The PDK used here is ASAP7 with modified .lib files: the timing, capacitance and power values were changed, while the .lef, .gds and wire RC files are unchanged. All results below are for the modified .lib, and differ from what the original PDK gives.

$ cat config.mk
export PLATFORM = asap7
export DESIGN_NAME = aq_shift_register
export DESIGN_NICKNAME = d
export VERILOG_FILES = /design/src/rtl/aq_shift_register.sv
export SDC_FILE = /design/constraint.sdc
export NUM_CORES = 1
export LEC_CHECK = 0
export ABC_CLOCK_PERIOD_IN_PS = 460
export CAP_MARGIN = 5
export CORE_MARGIN = 1
export CORE_UTILIZATION = 60
export CORNER = TC
export DETAILED_ROUTE_END_ITERATION = 6
export DONT_BUFFER_PORTS = 1
export GPL_ROUTABILITY_DRIVEN = 0
export PLACE_DENSITY_LB_ADDON = 0.12
export SYNTH_ARGS = -nofsm -noshare
export SYNTH_HDL_FRONTEND = slang
export SYNTH_SLANG_ARGS = --single-unit
export TC_NLDM_LIB_FILES = /design/modified/asap7sc7p5t_AO_RVT_TT_nldm_211120.lib /design/modified/asap7sc7p5t_INVBUF_RVT_TT_nldm_220122.lib /design/modified/asap7sc7p5t_OA_RVT_TT_nldm_211120.lib /design/modified/asap7sc7p5t_SIMPLE_RVT_TT_nldm_211120.lib /design/modified/asap7sc7p5t_SEQ_RVT_TT_nldm_220123.lib
$ cat constraint.sdc
# times in ps, capacitances in fF
create_clock -name clk -period 460 [get_ports clk]
set_clock_uncertainty 5 [all_clocks]
set_input_delay 92 -clock clk [delete_from_list [all_inputs] [get_ports clk]]
set_output_delay 92 -clock clk [all_outputs]
set_load 3 [all_outputs]
$ cat src/rtl/aq_shift_register.sv
// Joint A:Q register for a restoring divider: load, left-shift, commit/restore, iteration count.
// Latency: each request acts on the edge of its own cycle; one division is 2*WIDTH request cycles after ld.
// Backpressure: none; out-of-phase requests are dropped (and flagged sticky when AQ_SEQ_CHECK_EN is defined).
module aq_shift_register #(
    parameter int  WIDTH = 4,
    localparam int CW    = $clog2(WIDTH + 1)
) (
    input  logic             clk,
    input  logic             rst,
    input  logic             ld,
    input  logic [WIDTH-1:0] dividend,
    input  logic             shift,
    input  logic             commit,
    input  logic [WIDTH:0]   a_in,
    output logic [WIDTH:0]   a_out,
    output logic [WIDTH-1:0] q_out,
    output logic [CW-1:0]    count,
    output logic             busy,
    output logic             done,
    output logic             protocol_err
);

    typedef enum logic [1:0] {IDLE, SHIFT, COMMIT, DONE} state_t;

    state_t           state_q, state_d;
    logic [WIDTH:0]   a_q, a_d;
    logic [WIDTH-1:0] q_q, q_d;
    logic [CW-1:0]    count_q, count_d;
    logic             busy_q, busy_d;
    logic             done_q, done_d;

    always_comb begin
        state_d = state_q;
        a_d     = a_q;
        q_d     = q_q;
        count_d = count_q;
        if (ld) begin
            a_d     = '0;
            q_d     = dividend;
            count_d = CW'(WIDTH);
            state_d = SHIFT;
        end else begin
            case (state_q)
                SHIFT: begin
                    if (shift) begin
                        {a_d, q_d} = {a_q, q_q} << 1;
                        state_d    = COMMIT;
                    end
                end
                COMMIT: begin
                    if (commit) begin
                        // Sign bit of A - M set means M did not fit: keep A, quotient bit 0.
                        if (!a_in[WIDTH]) begin
                            a_d    = a_in;
                            q_d[0] = 1'b1;
                        end else begin
                            q_d[0] = 1'b0;
                        end
                        count_d = count_q - CW'(1);
                        state_d = (count_q == CW'(1)) ? DONE : SHIFT;
                    end
                end
                default: ;
            endcase
        end
        busy_d = (state_d == SHIFT) || (state_d == COMMIT);
        done_d = (state_d == DONE);
    end

    always_ff @(posedge clk) begin
        if (rst) begin
            state_q <= IDLE;
            a_q     <= '0;
            q_q     <= '0;
            count_q <= '0;
            busy_q  <= 1'b0;
            done_q  <= 1'b0;
        end else begin
            state_q <= state_d;
            a_q     <= a_d;
            q_q     <= q_d;
            count_q <= count_d;
            busy_q  <= busy_d;
            done_q  <= done_d;
        end
    end

    assign a_out = a_q;
    assign q_out = q_q;
    assign count = count_q;
    assign busy  = busy_q;
    assign done  = done_q;

`ifdef AQ_SEQ_CHECK_EN
    logic err_q, err_d;
    logic seq_viol;

    always_comb begin
        seq_viol = (shift && commit)
                || (shift  && (state_q != SHIFT))
                || (commit && (state_q != COMMIT));
        err_d    = ld ? 1'b0 : (err_q || seq_viol);
    end

    always_ff @(posedge clk) begin
        if (rst) err_q <= 1'b0;
        else     err_q <= err_d;
    end

    assign protocol_err = err_q;
`else
    assign protocol_err = 1'b0;
`endif

endmodule

$ cat asap7_excerpts/config.mk
# Excerpt of asap7/config.mk
# The design's config.mk overrides what is set with ?=.
export DONT_USE_CELLS          = *x1p*_ASAP7* *xp*_ASAP7*
export DONT_USE_CELLS          += SDF* ICG*
export IO_PLACER_H             ?= M4
export IO_PLACER_V             ?= M5
export PLACE_DENSITY ?= 0.60
export MIN_ROUTING_LAYER       ?= M2
export MIN_CLK_ROUTING_LAYER   ?= M4
export MAX_ROUTING_LAYER       ?= M7
$ cat asap7_excerpts/tech.lef
# Excerpt of asap7/lef/asap7_tech_1x_201209.lef
LAYER M2
  TYPE ROUTING ;
  DIRECTION HORIZONTAL ;
  WIDTH 0.018 ;
  PITCH 0.045 0.036 ;
END M2
LAYER M3
  TYPE ROUTING ;
  DIRECTION VERTICAL ;
  PITCH 0.036 ;
  WIDTH 0.018 ;
END M3
LAYER M4
  TYPE ROUTING ;
  DIRECTION HORIZONTAL ;
  PITCH 0.048 ;
  WIDTH 0.024 ;
END M4
LAYER M5
  TYPE ROUTING ;
  DIRECTION VERTICAL ;
  PITCH 0.048 ;
  WIDTH 0.024 ;
END M5
LAYER M6
  TYPE ROUTING ;
  DIRECTION HORIZONTAL ;
  PITCH 0.064 ;
  WIDTH 0.032 ;
END M6
LAYER M7
  TYPE ROUTING ;
  DIRECTION VERTICAL ;
  PITCH 0.064 ;
  WIDTH 0.032 ;
  TYPE ROUTING ;
  DIRECTION VERTICAL ;
END M7
# Excerpt of asap7/lef/asap7sc7p5t_28_R_1x_220121a.lef
SITE asap7sc7p5t
  CLASS CORE ;
  SIZE 0.054 BY 0.270 ;
END asap7sc7p5t
$ cat asap7_excerpts/setRC.tcl
# Excerpt of asap7/setRC.tcl
# kohm/um and fF/um, for estimates until the routed wires are extracted.
set_layer_rc -layer M2 -resistance 4.62311E-02 -capacitance 1.84542E-01
set_layer_rc -layer M3 -resistance 3.63251E-02 -capacitance 1.53955E-01
set_layer_rc -layer M4 -resistance 2.03083E-02 -capacitance 1.89434E-01
set_layer_rc -layer M5 -resistance 1.93005E-02 -capacitance 1.71593E-01
set_layer_rc -layer M6 -resistance 1.18619E-02 -capacitance 1.76146E-01
set_layer_rc -layer M7 -resistance 1.25311E-02 -capacitance 1.47030E-01
set_wire_rc -signal -resistance 3.23151E-02 -capacitance 1.73323E-01
set_wire_rc -clock -resistance 5.13971E-02 -capacitance 1.44549E-01
$ cat asap7_excerpts/modified/cells.lib
/* Modified .lib (not the original ASAP7 values) */
/* An excerpt, not the whole library; the values are the modified ones that the flow read. Cells:
   for some kinds of gate, the type with the most instances after synthesis. Some cells of the worst
   setup path after synthesis are included. Some of that path's arcs have their delay table, with
   only the index points near the path's slews and loads. Of an arc's conditions, only those that
   set its delay on the path are kept. Further tables are examples, with their first few index
   points only. All files have the units and conditions of the first. Other cells, attributes and
   tables are omitted. */
/* /design/modified/asap7sc7p5t_AO_RVT_TT_nldm_211120.lib (modified) */
library (asap7sc7p5t_AO_RVT_TT_nldm_211120) {
  delay_model : table_lookup;
  capacitive_load_unit (1,ff);
  leakage_power_unit : "1pW";
  time_unit : "1ps";
  voltage_unit : "1V";
  nom_voltage : 0.7;
  lu_table_template (delay_template_7x7_x1) {
    variable_1 : input_net_transition;
    variable_2 : total_output_net_capacitance;
  }
  cell (AO21x1_ASAP7_75t_R) {
    area : 0.08748;
    leakage_power () {
      value : 87.3598;
    }
    pin (Y) {
      direction : output;
      function : "(A1 * A2) + (B)";
    }
    pin (A1) {
      direction : input;
      capacitance : 0.656109;
    }
    pin (A2) {
      direction : input;
      capacitance : 0.672624;
    }
    pin (B) {
      direction : input;
      capacitance : 0.67347;
    }
  }
  cell (AO32x1_ASAP7_75t_R) {
    area : 0.11664;
    pin (Y) {
      direction : output;
      function : "(A1 * A2 * A3) + (B1 * B2)";
      timing () {
        related_pin : "B2";
        timing_sense : positive_unate;
        timing_type : combinational;
        when : "(A1 * A2 * !A3 * B1)";
        cell_fall (delay_template_7x7_x1) {
          index_1 ("20, 40, 80");
          index_2 ("0.72, 1.44");
          values ( \
            "48.5054, 53.544", \
            "58.3213, 63.324", \
            "73.7237, 78.9552" \
          );
        }
      }
    }
    pin (A1) {
      direction : input;
      capacitance : 0.592831;
    }
    pin (A2) {
      direction : input;
      capacitance : 0.491909;
    }
    pin (A3) {
      direction : input;
      capacitance : 0.549086;
    }
    pin (B1) {
      direction : input;
      capacitance : 0.5228;
    }
    pin (B2) {
      direction : input;
      capacitance : 0.473337;
    }
  }
}
/* /design/modified/asap7sc7p5t_INVBUF_RVT_TT_nldm_220122.lib (modified) */
library (asap7sc7p5t_INVBUF_RVT_TT_nldm_211120) {
  lu_table_template (delay_template_7x7_x1) {
    variable_1 : input_net_transition;
    variable_2 : total_output_net_capacitance;
  }
  cell (BUFx6f_ASAP7_75t_R) {
    area : 0.1458;
    leakage_power () {
      value : 241.47;
    }
    pin (Y) {
      direction : output;
      function : "A";
      timing () {
        related_pin : "A";
        timing_sense : positive_unate;
        timing_type : combinational;
        cell_fall (delay_template_7x7_x1) {
          index_1 ("10, 20, 40");
          index_2 ("5.76, 11.52");
          values ( \
            "27.7113, 32.948", \
            "32.6357, 37.8729", \
            "41.1472, 46.5664" \
          );
        }
      }
    }
    pin (A) {
      direction : input;
      capacitance : 1.2149;
    }
  }
  cell (INVx1_ASAP7_75t_R) {
    area : 0.04374;
    leakage_power () {
      value : 56.2747;
    }
    pin (Y) {
      direction : output;
      function : "!A";
      timing () {
        related_pin : "A";
        timing_sense : negative_unate;
        timing_type : combinational;
        cell_rise (delay_template_7x7_x1) {
          index_1 ("5, 10");
          index_2 ("0.72, 1.44");
          values ( \
            "7.73601, 11.0222", \
            "9.74328, 13.0098" \
          );
        }
      }
    }
    pin (A) {
      direction : input;
      capacitance : 0.743914;
    }
  }
}
/* /design/modified/asap7sc7p5t_OA_RVT_TT_nldm_211120.lib (modified) */
library (asap7sc7p5t_OA_RVT_TT_nldm_211120) {
  lu_table_template (delay_template_7x7_x1) {
    variable_1 : input_net_transition;
    variable_2 : total_output_net_capacitance;
  }
  power_lut_template (power_template_7x7_x1) {
    variable_1 : input_transition_time;
    variable_2 : total_output_net_capacitance;
  }
  cell (OA211x2_ASAP7_75t_R) {
    area : 0.11664;
    pin (Y) {
      direction : output;
      function : "(A1 * B * C) + (A2 * B * C)";
      timing () {
        related_pin : "B";
        timing_sense : positive_unate;
        timing_type : combinational;
        when : "(A1 * A2 * C)";
        cell_fall (delay_template_7x7_x1) {
          index_1 ("10, 20, 40");
          index_2 ("1.44, 2.88");
          values ( \
            "61.1468, 67.8576", \
            "66.6254, 73.3039", \
            "79.2281, 85.8183" \
          );
        }
      }
    }
    pin (A1) {
      direction : input;
      capacitance : 0.639401;
    }
    pin (A2) {
      direction : input;
      capacitance : 0.677149;
    }
    pin (B) {
      direction : input;
      capacitance : 0.515894;
    }
    pin (C) {
      direction : input;
      capacitance : 0.529835;
    }
  }
  cell (OA21x2_ASAP7_75t_R) {
    area : 0.10206;
    leakage_power () {
      value : 128.032;
    }
    pin (Y) {
      direction : output;
      function : "(A1 * B) + (A2 * B)";
      timing () {
        related_pin : "A2";
        timing_sense : positive_unate;
        timing_type : combinational;
        cell_fall (delay_template_7x7_x1) {
          index_1 ("20, 40");
          index_2 ("1.44, 2.88, 5.76");
          values ( \
            "46.9172, 52.6662, 62.1954", \
            "56.9081, 62.6902, 72.2598" \
          );
        }
      }
      internal_power () {
        related_pin : "B";
        when : "(!A1 * A2)";
        rise_power (power_template_7x7_x1) {
          index_1 ("5, 10");
          index_2 ("1.44, 2.88");
          values ( \
            "0.145887, 0.152937", \
            "0.142777, 0.149614" \
          );
        }
      }
    }
    pin (A1) {
      direction : input;
      capacitance : 0.726636;
    }
    pin (A2) {
      direction : input;
      capacitance : 0.766207;
    }
    pin (B) {
      direction : input;
      capacitance : 0.750177;
    }
  }
}
/* /design/modified/asap7sc7p5t_SIMPLE_RVT_TT_nldm_211120.lib (modified) */
library (asap7sc7p5t_SIMPLE_RVT_TT_nldm_211120) {
  lu_table_template (delay_template_7x7_x1) {
    variable_1 : input_net_transition;
    variable_2 : total_output_net_capacitance;
  }
  power_lut_template (power_template_7x7_x1) {
    variable_1 : input_transition_time;
    variable_2 : total_output_net_capacitance;
  }
  cell (AND2x2_ASAP7_75t_R) {
    area : 0.08748;
    leakage_power () {
      value : 136.305;
    }
    pin (Y) {
      direction : output;
      function : "(A * B)";
      timing () {
        related_pin : "A";
        timing_sense : positive_unate;
        timing_type : combinational;
        cell_rise (delay_template_7x7_x1) {
          index_1 ("5, 10");
          index_2 ("1.44, 2.88, 5.76");
          values ( \
            "23.7421, 28.1202, 35.7266", \
            "25.2221, 29.5869, 37.2226" \
          );
        }
      }
    }
    pin (A) {
      direction : input;
      capacitance : 0.521992;
    }
    pin (B) {
      direction : input;
      capacitance : 0.568428;
    }
  }
  cell (NAND2x1_ASAP7_75t_R) {
    area : 0.08748;
    leakage_power () {
      value : 98.5343;
    }
    pin (Y) {
      direction : output;
      function : "(!A) + (!B)";
      timing () {
        related_pin : "A";
        timing_sense : negative_unate;
        timing_type : combinational;
        cell_rise (delay_template_7x7_x1) {
          index_1 ("5, 10");
          index_2 ("0.72, 1.44, 2.88");
          values ( \
            "15.2543, 19.6117, 28.1105", \
            "17.776, 22.2764, 30.7468" \
          );
        }
      }
    }
    pin (A) {
      direction : input;
      capacitance : 1.28724;
    }
    pin (B) {
      direction : input;
      capacitance : 1.28743;
    }
  }
  cell (NOR2x1_ASAP7_75t_R) {
    area : 0.08748;
    leakage_power () {
      value : 65.6502;
    }
    pin (Y) {
      direction : output;
      function : "(!A * !B)";
      timing () {
        related_pin : "A";
        timing_sense : negative_unate;
        timing_type : combinational;
        cell_fall (delay_template_7x7_x1) {
          index_1 ("80, 160");
          index_2 ("0.72, 1.44");
          values ( \
            "26.6902, 32.0553", \
            "36.0738, 43.4349" \
          );
        }
      }
      internal_power () {
        related_pin : "B";
        rise_power (power_template_7x7_x1) {
          index_1 ("5, 10, 20");
          index_2 ("0.72, 1.44, 2.88");
          values ( \
            "0.212115, 0.216272, 0.21926", \
            "0.205391, 0.211787, 0.213561", \
            "0.200773, 0.204182, 0.207968" \
          );
        }
      }
    }
    pin (A) {
      direction : input;
      capacitance : 1.0314;
    }
    pin (B) {
      direction : input;
      capacitance : 1.0477;
    }
  }
  cell (OR4x2_ASAP7_75t_R) {
    area : 0.11664;
    leakage_power () {
      value : 102.155;
    }
    pin (Y) {
      direction : output;
      function : "(A) + (B) + (C) + (D)";
      timing () {
        related_pin : "A";
        timing_sense : positive_unate;
        timing_type : combinational;
        cell_rise (delay_template_7x7_x1) {
          index_1 ("5, 10, 20");
          index_2 ("1.44, 2.88, 5.76");
          values ( \
            "20.1245, 24.3641, 32.0862", \
            "22.416, 26.5775, 34.3318", \
            "26.6826, 30.8838, 38.6113" \
          );
        }
      }
    }
    pin (A) {
      direction : input;
      capacitance : 0.772528;
    }
    pin (B) {
      direction : input;
      capacitance : 0.71705;
    }
    pin (C) {
      direction : input;
      capacitance : 0.712821;
    }
    pin (D) {
      direction : input;
      capacitance : 0.735459;
    }
  }
  cell (TIELOx1_ASAP7_75t_R) {
    area : 0.04374;
    leakage_power () {
      value : 1.19202;
    }
    pin (L) {
      direction : output;
      function : "0";
    }
  }
  cell (XNOR2x2_ASAP7_75t_R) {
    area : 0.16038;
    leakage_power () {
      value : 201.056;
    }
    pin (Y) {
      direction : output;
      function : "(A * B) + (!A * !B)";
      timing () {
        related_pin : "A";
        timing_sense : positive_unate;
        timing_type : combinational;
        when : "B";
        cell_rise (delay_template_7x7_x1) {
          index_1 ("5, 10");
          index_2 ("1.44, 2.88");
          values ( \
            "22.791, 26.6373", \
            "23.9926, 27.8385" \
          );
        }
      }
    }
    pin (A) {
      direction : input;
      capacitance : 1.32281;
    }
    pin (B) {
      direction : input;
      capacitance : 1.27887;
    }
  }
}
/* /design/modified/asap7sc7p5t_SEQ_RVT_TT_nldm_220123.lib (modified) */
library (asap7sc7p5t_SEQ_RVT_TT_nldm_220123) {
  lu_table_template (delay_template_7x7) {
    variable_1 : input_net_transition;
    variable_2 : total_output_net_capacitance;
  }
  power_lut_template (passive_power_template_7x1) {
    variable_1 : input_transition_time;
  }
  cell (DFFHQNx1_ASAP7_75t_R) {
    area : 0.2916;
    leakage_power () {
      value : 259.603;
    }
    pin (QN) {
      direction : output;
      function : "IQN";
      timing () {
        related_pin : "CLK";
        timing_sense : non_unate;
        timing_type : rising_edge;
        cell_rise (delay_template_7x7) {
          index_1 ("5, 10");
          index_2 ("1.44, 2.88, 5.76");
          values ( \
            "77.1202, 88.9454, 108.774", \
            "79.6997, 91.5274, 111.353" \
          );
        }
      }
    }
    pin (CLK) {
      direction : input;
      capacitance : 0.607662;
      internal_power () {
        when : "(!D * !QN)";
        fall_power (passive_power_template_7x1) {
          index_1 ("5, 10, 20");
          values ( \
            "0.401686, 0.399284, 0.395154" \
          );
        }
      }
    }
    pin (D) {
      direction : input;
      capacitance : 0.715292;
    }
    ff (IQN,IQNN) {
      clocked_on : "CLK";
      next_state : "!D";
    }
  }
}
Results with the modified .lib:
# Yosys cells after proc, flatten, opt, wreduce, memory -nomap -nowiden
# Index checks and enable logic that the tools add are counted.
# totals
reg_bits	16
input_bits	14
output_inout_bits	15
# classes
addsub	1
n_eq_ne	11
muxes	18
n_reduce_logical	13
# op_table
op	count
$mux 5	3
$mux 3	4
$pmux 5 s2	1
$reduce_bool 2->1	5
$mux 2	4
$mux 4	2
$eq 2x2->1 const B	3
$ne 2x2->1 const B	3
$ne 3x3->1 const B	2
$reduce_and 2->1	3
$eq 2x1->1 const B	2
$pmux 2 s2	1
$reduce_and 4->1	1
$eq 3x1->1 const B	1
$reduce_and 3->1	1
$reduce_bool 3->1	1
$sub 3x1->3 const B	1
$mux 1	2
$pmux 1 s2	1
$reduce_or 2->1	1
$logic_or 1x1->1	1

# Logic depth before layout (Yosys ltp)
# logic_depth
ltp_word	7
depth_mapped	5

# Least setup slack after synthesis
# No wires, ideal clock.
# synth_path
kind	reg2reg
startpoint	reg state_q[1]
endpoint	reg a_q[3], in the netlist a_out[3]
setup_time_ps	11.0
t_arrival_ps	324.4
setup_slack_ps	119.6
path_stages_with_launch	6
path_buffers	1
synth_period_minus_slack_ps	340.4
path_cell_list	DFFHQNx1 -> NOR2x1 -> AO32x1 -> BUFx6f -> OA211x2 -> OA21x2
# synth_between
elab_chain_len	3
# synth_rtl
element	line_no	text
start, declared	25	state_t state_q, state_d;
start signal, assigned	79	state_q <= state_d;
$eq 2x2->1 or $eq 2x1->1 (tied branches)	43	case (state_q)
$ne 2x2->1 (no line) or $reduce_bool 2->1 (tied branches)	n/a	
$reduce_and 4->1 (no line)	n/a	
end signal, assigned	73	a_q <= '0;
end signal, assigned	80	a_q <= a_d;
end, declared	26	logic [WIDTH:0] a_q, a_d;
# Parallel ways exist; a longest one is shown, timed or not.
# A chain may end at the register's enable or synchronous reset.

# Worst setup path in the final report
# layout_path
startpoint	reg state_q[1]
endpoint	reg a_q[2], in the netlist a_out[2]
# Same word-level chain as after synthesis.

# The excerpt's cells in the synthesized netlist
# synth_cell_usage
lib_cell	count	total_area_um2
INVx1	19	0.831
DFFHQNx1	16	4.666
NOR2x1	10	0.875
OA21x2	9	0.919
AO21x1	8	0.700
OA211x2	6	0.700
NAND2x1	6	0.525
AO32x1	4	0.467
BUFx6f	3	0.437
AND2x2	3	0.262
XNOR2x2	1	0.160
OR4x2	1	0.117
TIELOx1	1	0.044
other types (12)	16	1.691
total	103	12.393

# Slew, load and delay along the worst setup path after synthesis
# No wires, ideal clock.
# synth_path_start
kind	reg2reg
launch_clk_at_ps	0.0
# synth_path_arcs
lib_cell	pins	edge_in_out	input_transition_ps	fanout	load_fF	cell_delay_ps
DFFHQNx1	CLK to QN	rise to rise	0.0	5	5.09	101.6
NOR2x1	A to Y	rise to fall	82.3	1	0.47	25.1
AO32x1	B2 to Y	fall to fall	24.8	1	1.21	54.3
BUFx6f	A to Y	fall to fall	23.3	9	7.49	35.6
OA211x2	B to Y	fall to fall	18.7	1	0.77	62.8
OA21x2	A2 to Y	fall to fall	22.0	1	0.71	45.0
# synth_capture
t_arrival_ps	324.4
required_ps	444.0
setup_slack_ps	119.6

Results with the modified .lib:
==> metrics <==
H-tree depth=1; outcome=completed; Crit. End Element=register; Worst Setup Start Kind=register; #FFs+latches synth=16; Congestion Overflow GR=0; Mapped Nets=117; WHS=6.23 ps; Post-Synthesis Cells=103; Peak supply drop=1.86 mV; vias in the first global route=803; antenna viol nets, final=0; CTS Sinks=16; Seq/Total Area, Yosys=37.6%; minimum clock period=401 ps; Post-CTS Resized=0; Clock Tree Buf Depth=2; per-cell routed wire length=1.58 um; reg2reg path depth=4; worst slew pin tran=124 ps; largest net degree at the start of global routing=13; commonest non-fill, non-tap cells in the layout=INVx1, DFFHQNx1, NOR2x1; DRC=0; pwr dens=4810 mW/mm^2; FP Rows=16; setup TNS=0 ps; Syn-to-layout area delta=5.88%; dpl hpwl=168 um; final net count=119; FMAX=2490 MHz; final WL=213 um; R2R Path Start=state_q[1]$_SDFF_PP0_; Max Fanout on Critical Path=9; core box area=19.4 sq um; Final Hold Fails=0; worst hold path class=input pin to register; die width=6.54 um; WS Path Type=register to register; CP arrival=464 ps; Max Transition Viols Final=0; worst hold start=rst; Die Ht=6.54 um; share of layout cells above drive strength 1=27.2%; synth unique cells=25; r2r setup slk=59 ps; Initial Utilization=64.0%; postcts setup bufs=0; Die ar.=42.8 sq um; CTS clk-pin slew, worst paths=42 ps; port buffer count=0; relative slew slack=61.4%; Synth Area per Inst=0.120 sq um; Required @ worst endpoint=522 ps; Vias/cell=6.38; reg2reg end=a_out[2]$_SDFFE_PP0P_; DR vias=861; drt initial violations=53; Ports=29; filler cell count=115; CP Launch Point=state_q[1]$_SDFF_PP0_; CP Capture Point=a_out[2]$_SDFFE_PP0P_; Leak=0.0101 uW; Yosys warnings=1; RSZ-0062 raised after global routing=false; Clk Latency, worst-skew pair=64 ps; most common cell after layout, fill and taps aside=INVx1; first-pass GRT wire length=343 um; antenna diode count=0; TritonCTS Buffers=3; crit share post-route=87.3%; Total GRT Usage=6.55%; Maximum Capacitance Violations=0; Pre-antenna DRT Iters=2; root buffer cell=BUFx2; mapped cell area=12.4 sq um; Setup-failing EPs final=0; CTS tree=built
[routing by layer]
| layer | routed length [um] | share of wire, % | GRT usage (%) |
|---|---|---|---|
| M6 | 0 | 0 | 0 |
| M5 | 18 | 8.5 | 4.61 |
| M3 | 88 | 41 | 10.6 |
| M7 | 0 | 0 | 0 |
| M4 | 23 | 11 | 2.80 |
| M2 | 82 | 38 | 14.7 |
[cell type report]
type	count	area [sq um]	area share, %
repair buffers	2	0.160	1.22
inverters	20	0.904	6.89
clock buffers	3	0.219	1.67
flip-flops and latches	16	4.67	35.6
multi-input cells	61	6.20	47.2
tie cells	1	0.0437	0.333
well taps	32	0.933	7.11
[cell families (layout without fill, tap and decap cells)]
logic type,count (synthesis),in the layout,synth area share [%]
other,1,1,0.353
AOI/OAI and AO/OA,30,30,25.5
buffers and inverters,25,25,12.0
DFF,16,16,37.6
and+or+nand+nor,30,30,23.2
xor gates and xnor gates,1,1,1.29
[critical path, cell delays in order (launching register included)]
cell,delay (ps)
DFFHQNx1,123
NOR2x1,27
AO32x1,93
OA211x2,107
OA21x2,47
[flip-flops by register name, indices dropped and copies added, names as in the netlist]
| register | flops |
|---|---|
| count | 3 |
| state_q | 2 |
| done | 1 |
| q_out | 4 |
| a_out | 5 |
| busy | 1 |
[how the worst min path moves through the flow]
stage,to,cells after the start
floorplan,state_q[1]$_SDFF_PP0_,1
global placement,state_q[1]$_SDFF_PP0_,1
detailed placement,state_q[1]$_SDFF_PP0_,1
CTS,state_q[1]$_SDFF_PP0_,1
global route,state_q[0]$_SDFF_PP0_,1
finish,state_q[0]$_SDFF_PP0_,1
[synth_stat cells]
master	n	area (sq um)
AND2x2	3	0.262
AND2x4	1	0.146
AND3x1	3	0.262
AND4x1	2	0.204
AND5x1	1	0.117
AO21x1	8	0.700
AO32x1	4	0.467
AOI21x1	1	0.117
BUFx2	2	0.146
BUFx6f	3	0.437
DFFHQNx1	16	4.67
INVx1	19	0.831
INVx3	1	0.0729
NAND2x1	6	0.525
NAND3x1	1	0.160
NOR2x1	10	0.875
OA211x2	6	0.700
OA21x2	9	0.919
OAI21x1	1	0.117
OAI22x1	1	0.146
OR3x2	1	0.102
OR4x1	1	0.102
OR4x2	1	0.117
TIELOx1	1	0.0437
XNOR2x2	1	0.160
[repair_timing]
item	in CTS	in global routing
setup endpoints to repair	0	0
hold endpoints to repair	0	1
hold buffers	0	1
[power by group]
group / leakage [uW] / switching [uW] / internal [uW]
clock network: 0.000121 / 14.1 / 6.69
registers: 0.00402 / 1.33 / 29.7
logic: 0.00595 / 7.59 / 3.73
total: 0.0101 / 23.1 / 40.1
[stage by stage]
stage	worst slack [ps]	area (sq um)	util [%]	power, uW	cells
after floorplan	120	12.4	-	43.8	103
after global placement	72.5	12.8	66.3	43.4	131
after detailed placement	66.7	12.8	66.3	43.5	131
after CTS	62.2	13.0	67.4	63.3	134
after global routing	53.8	13.1	67.8	65.6	135
final	58.6	13.1	67.8	63.2	135
Note: power is estimated with default switching activity, not from simulation.
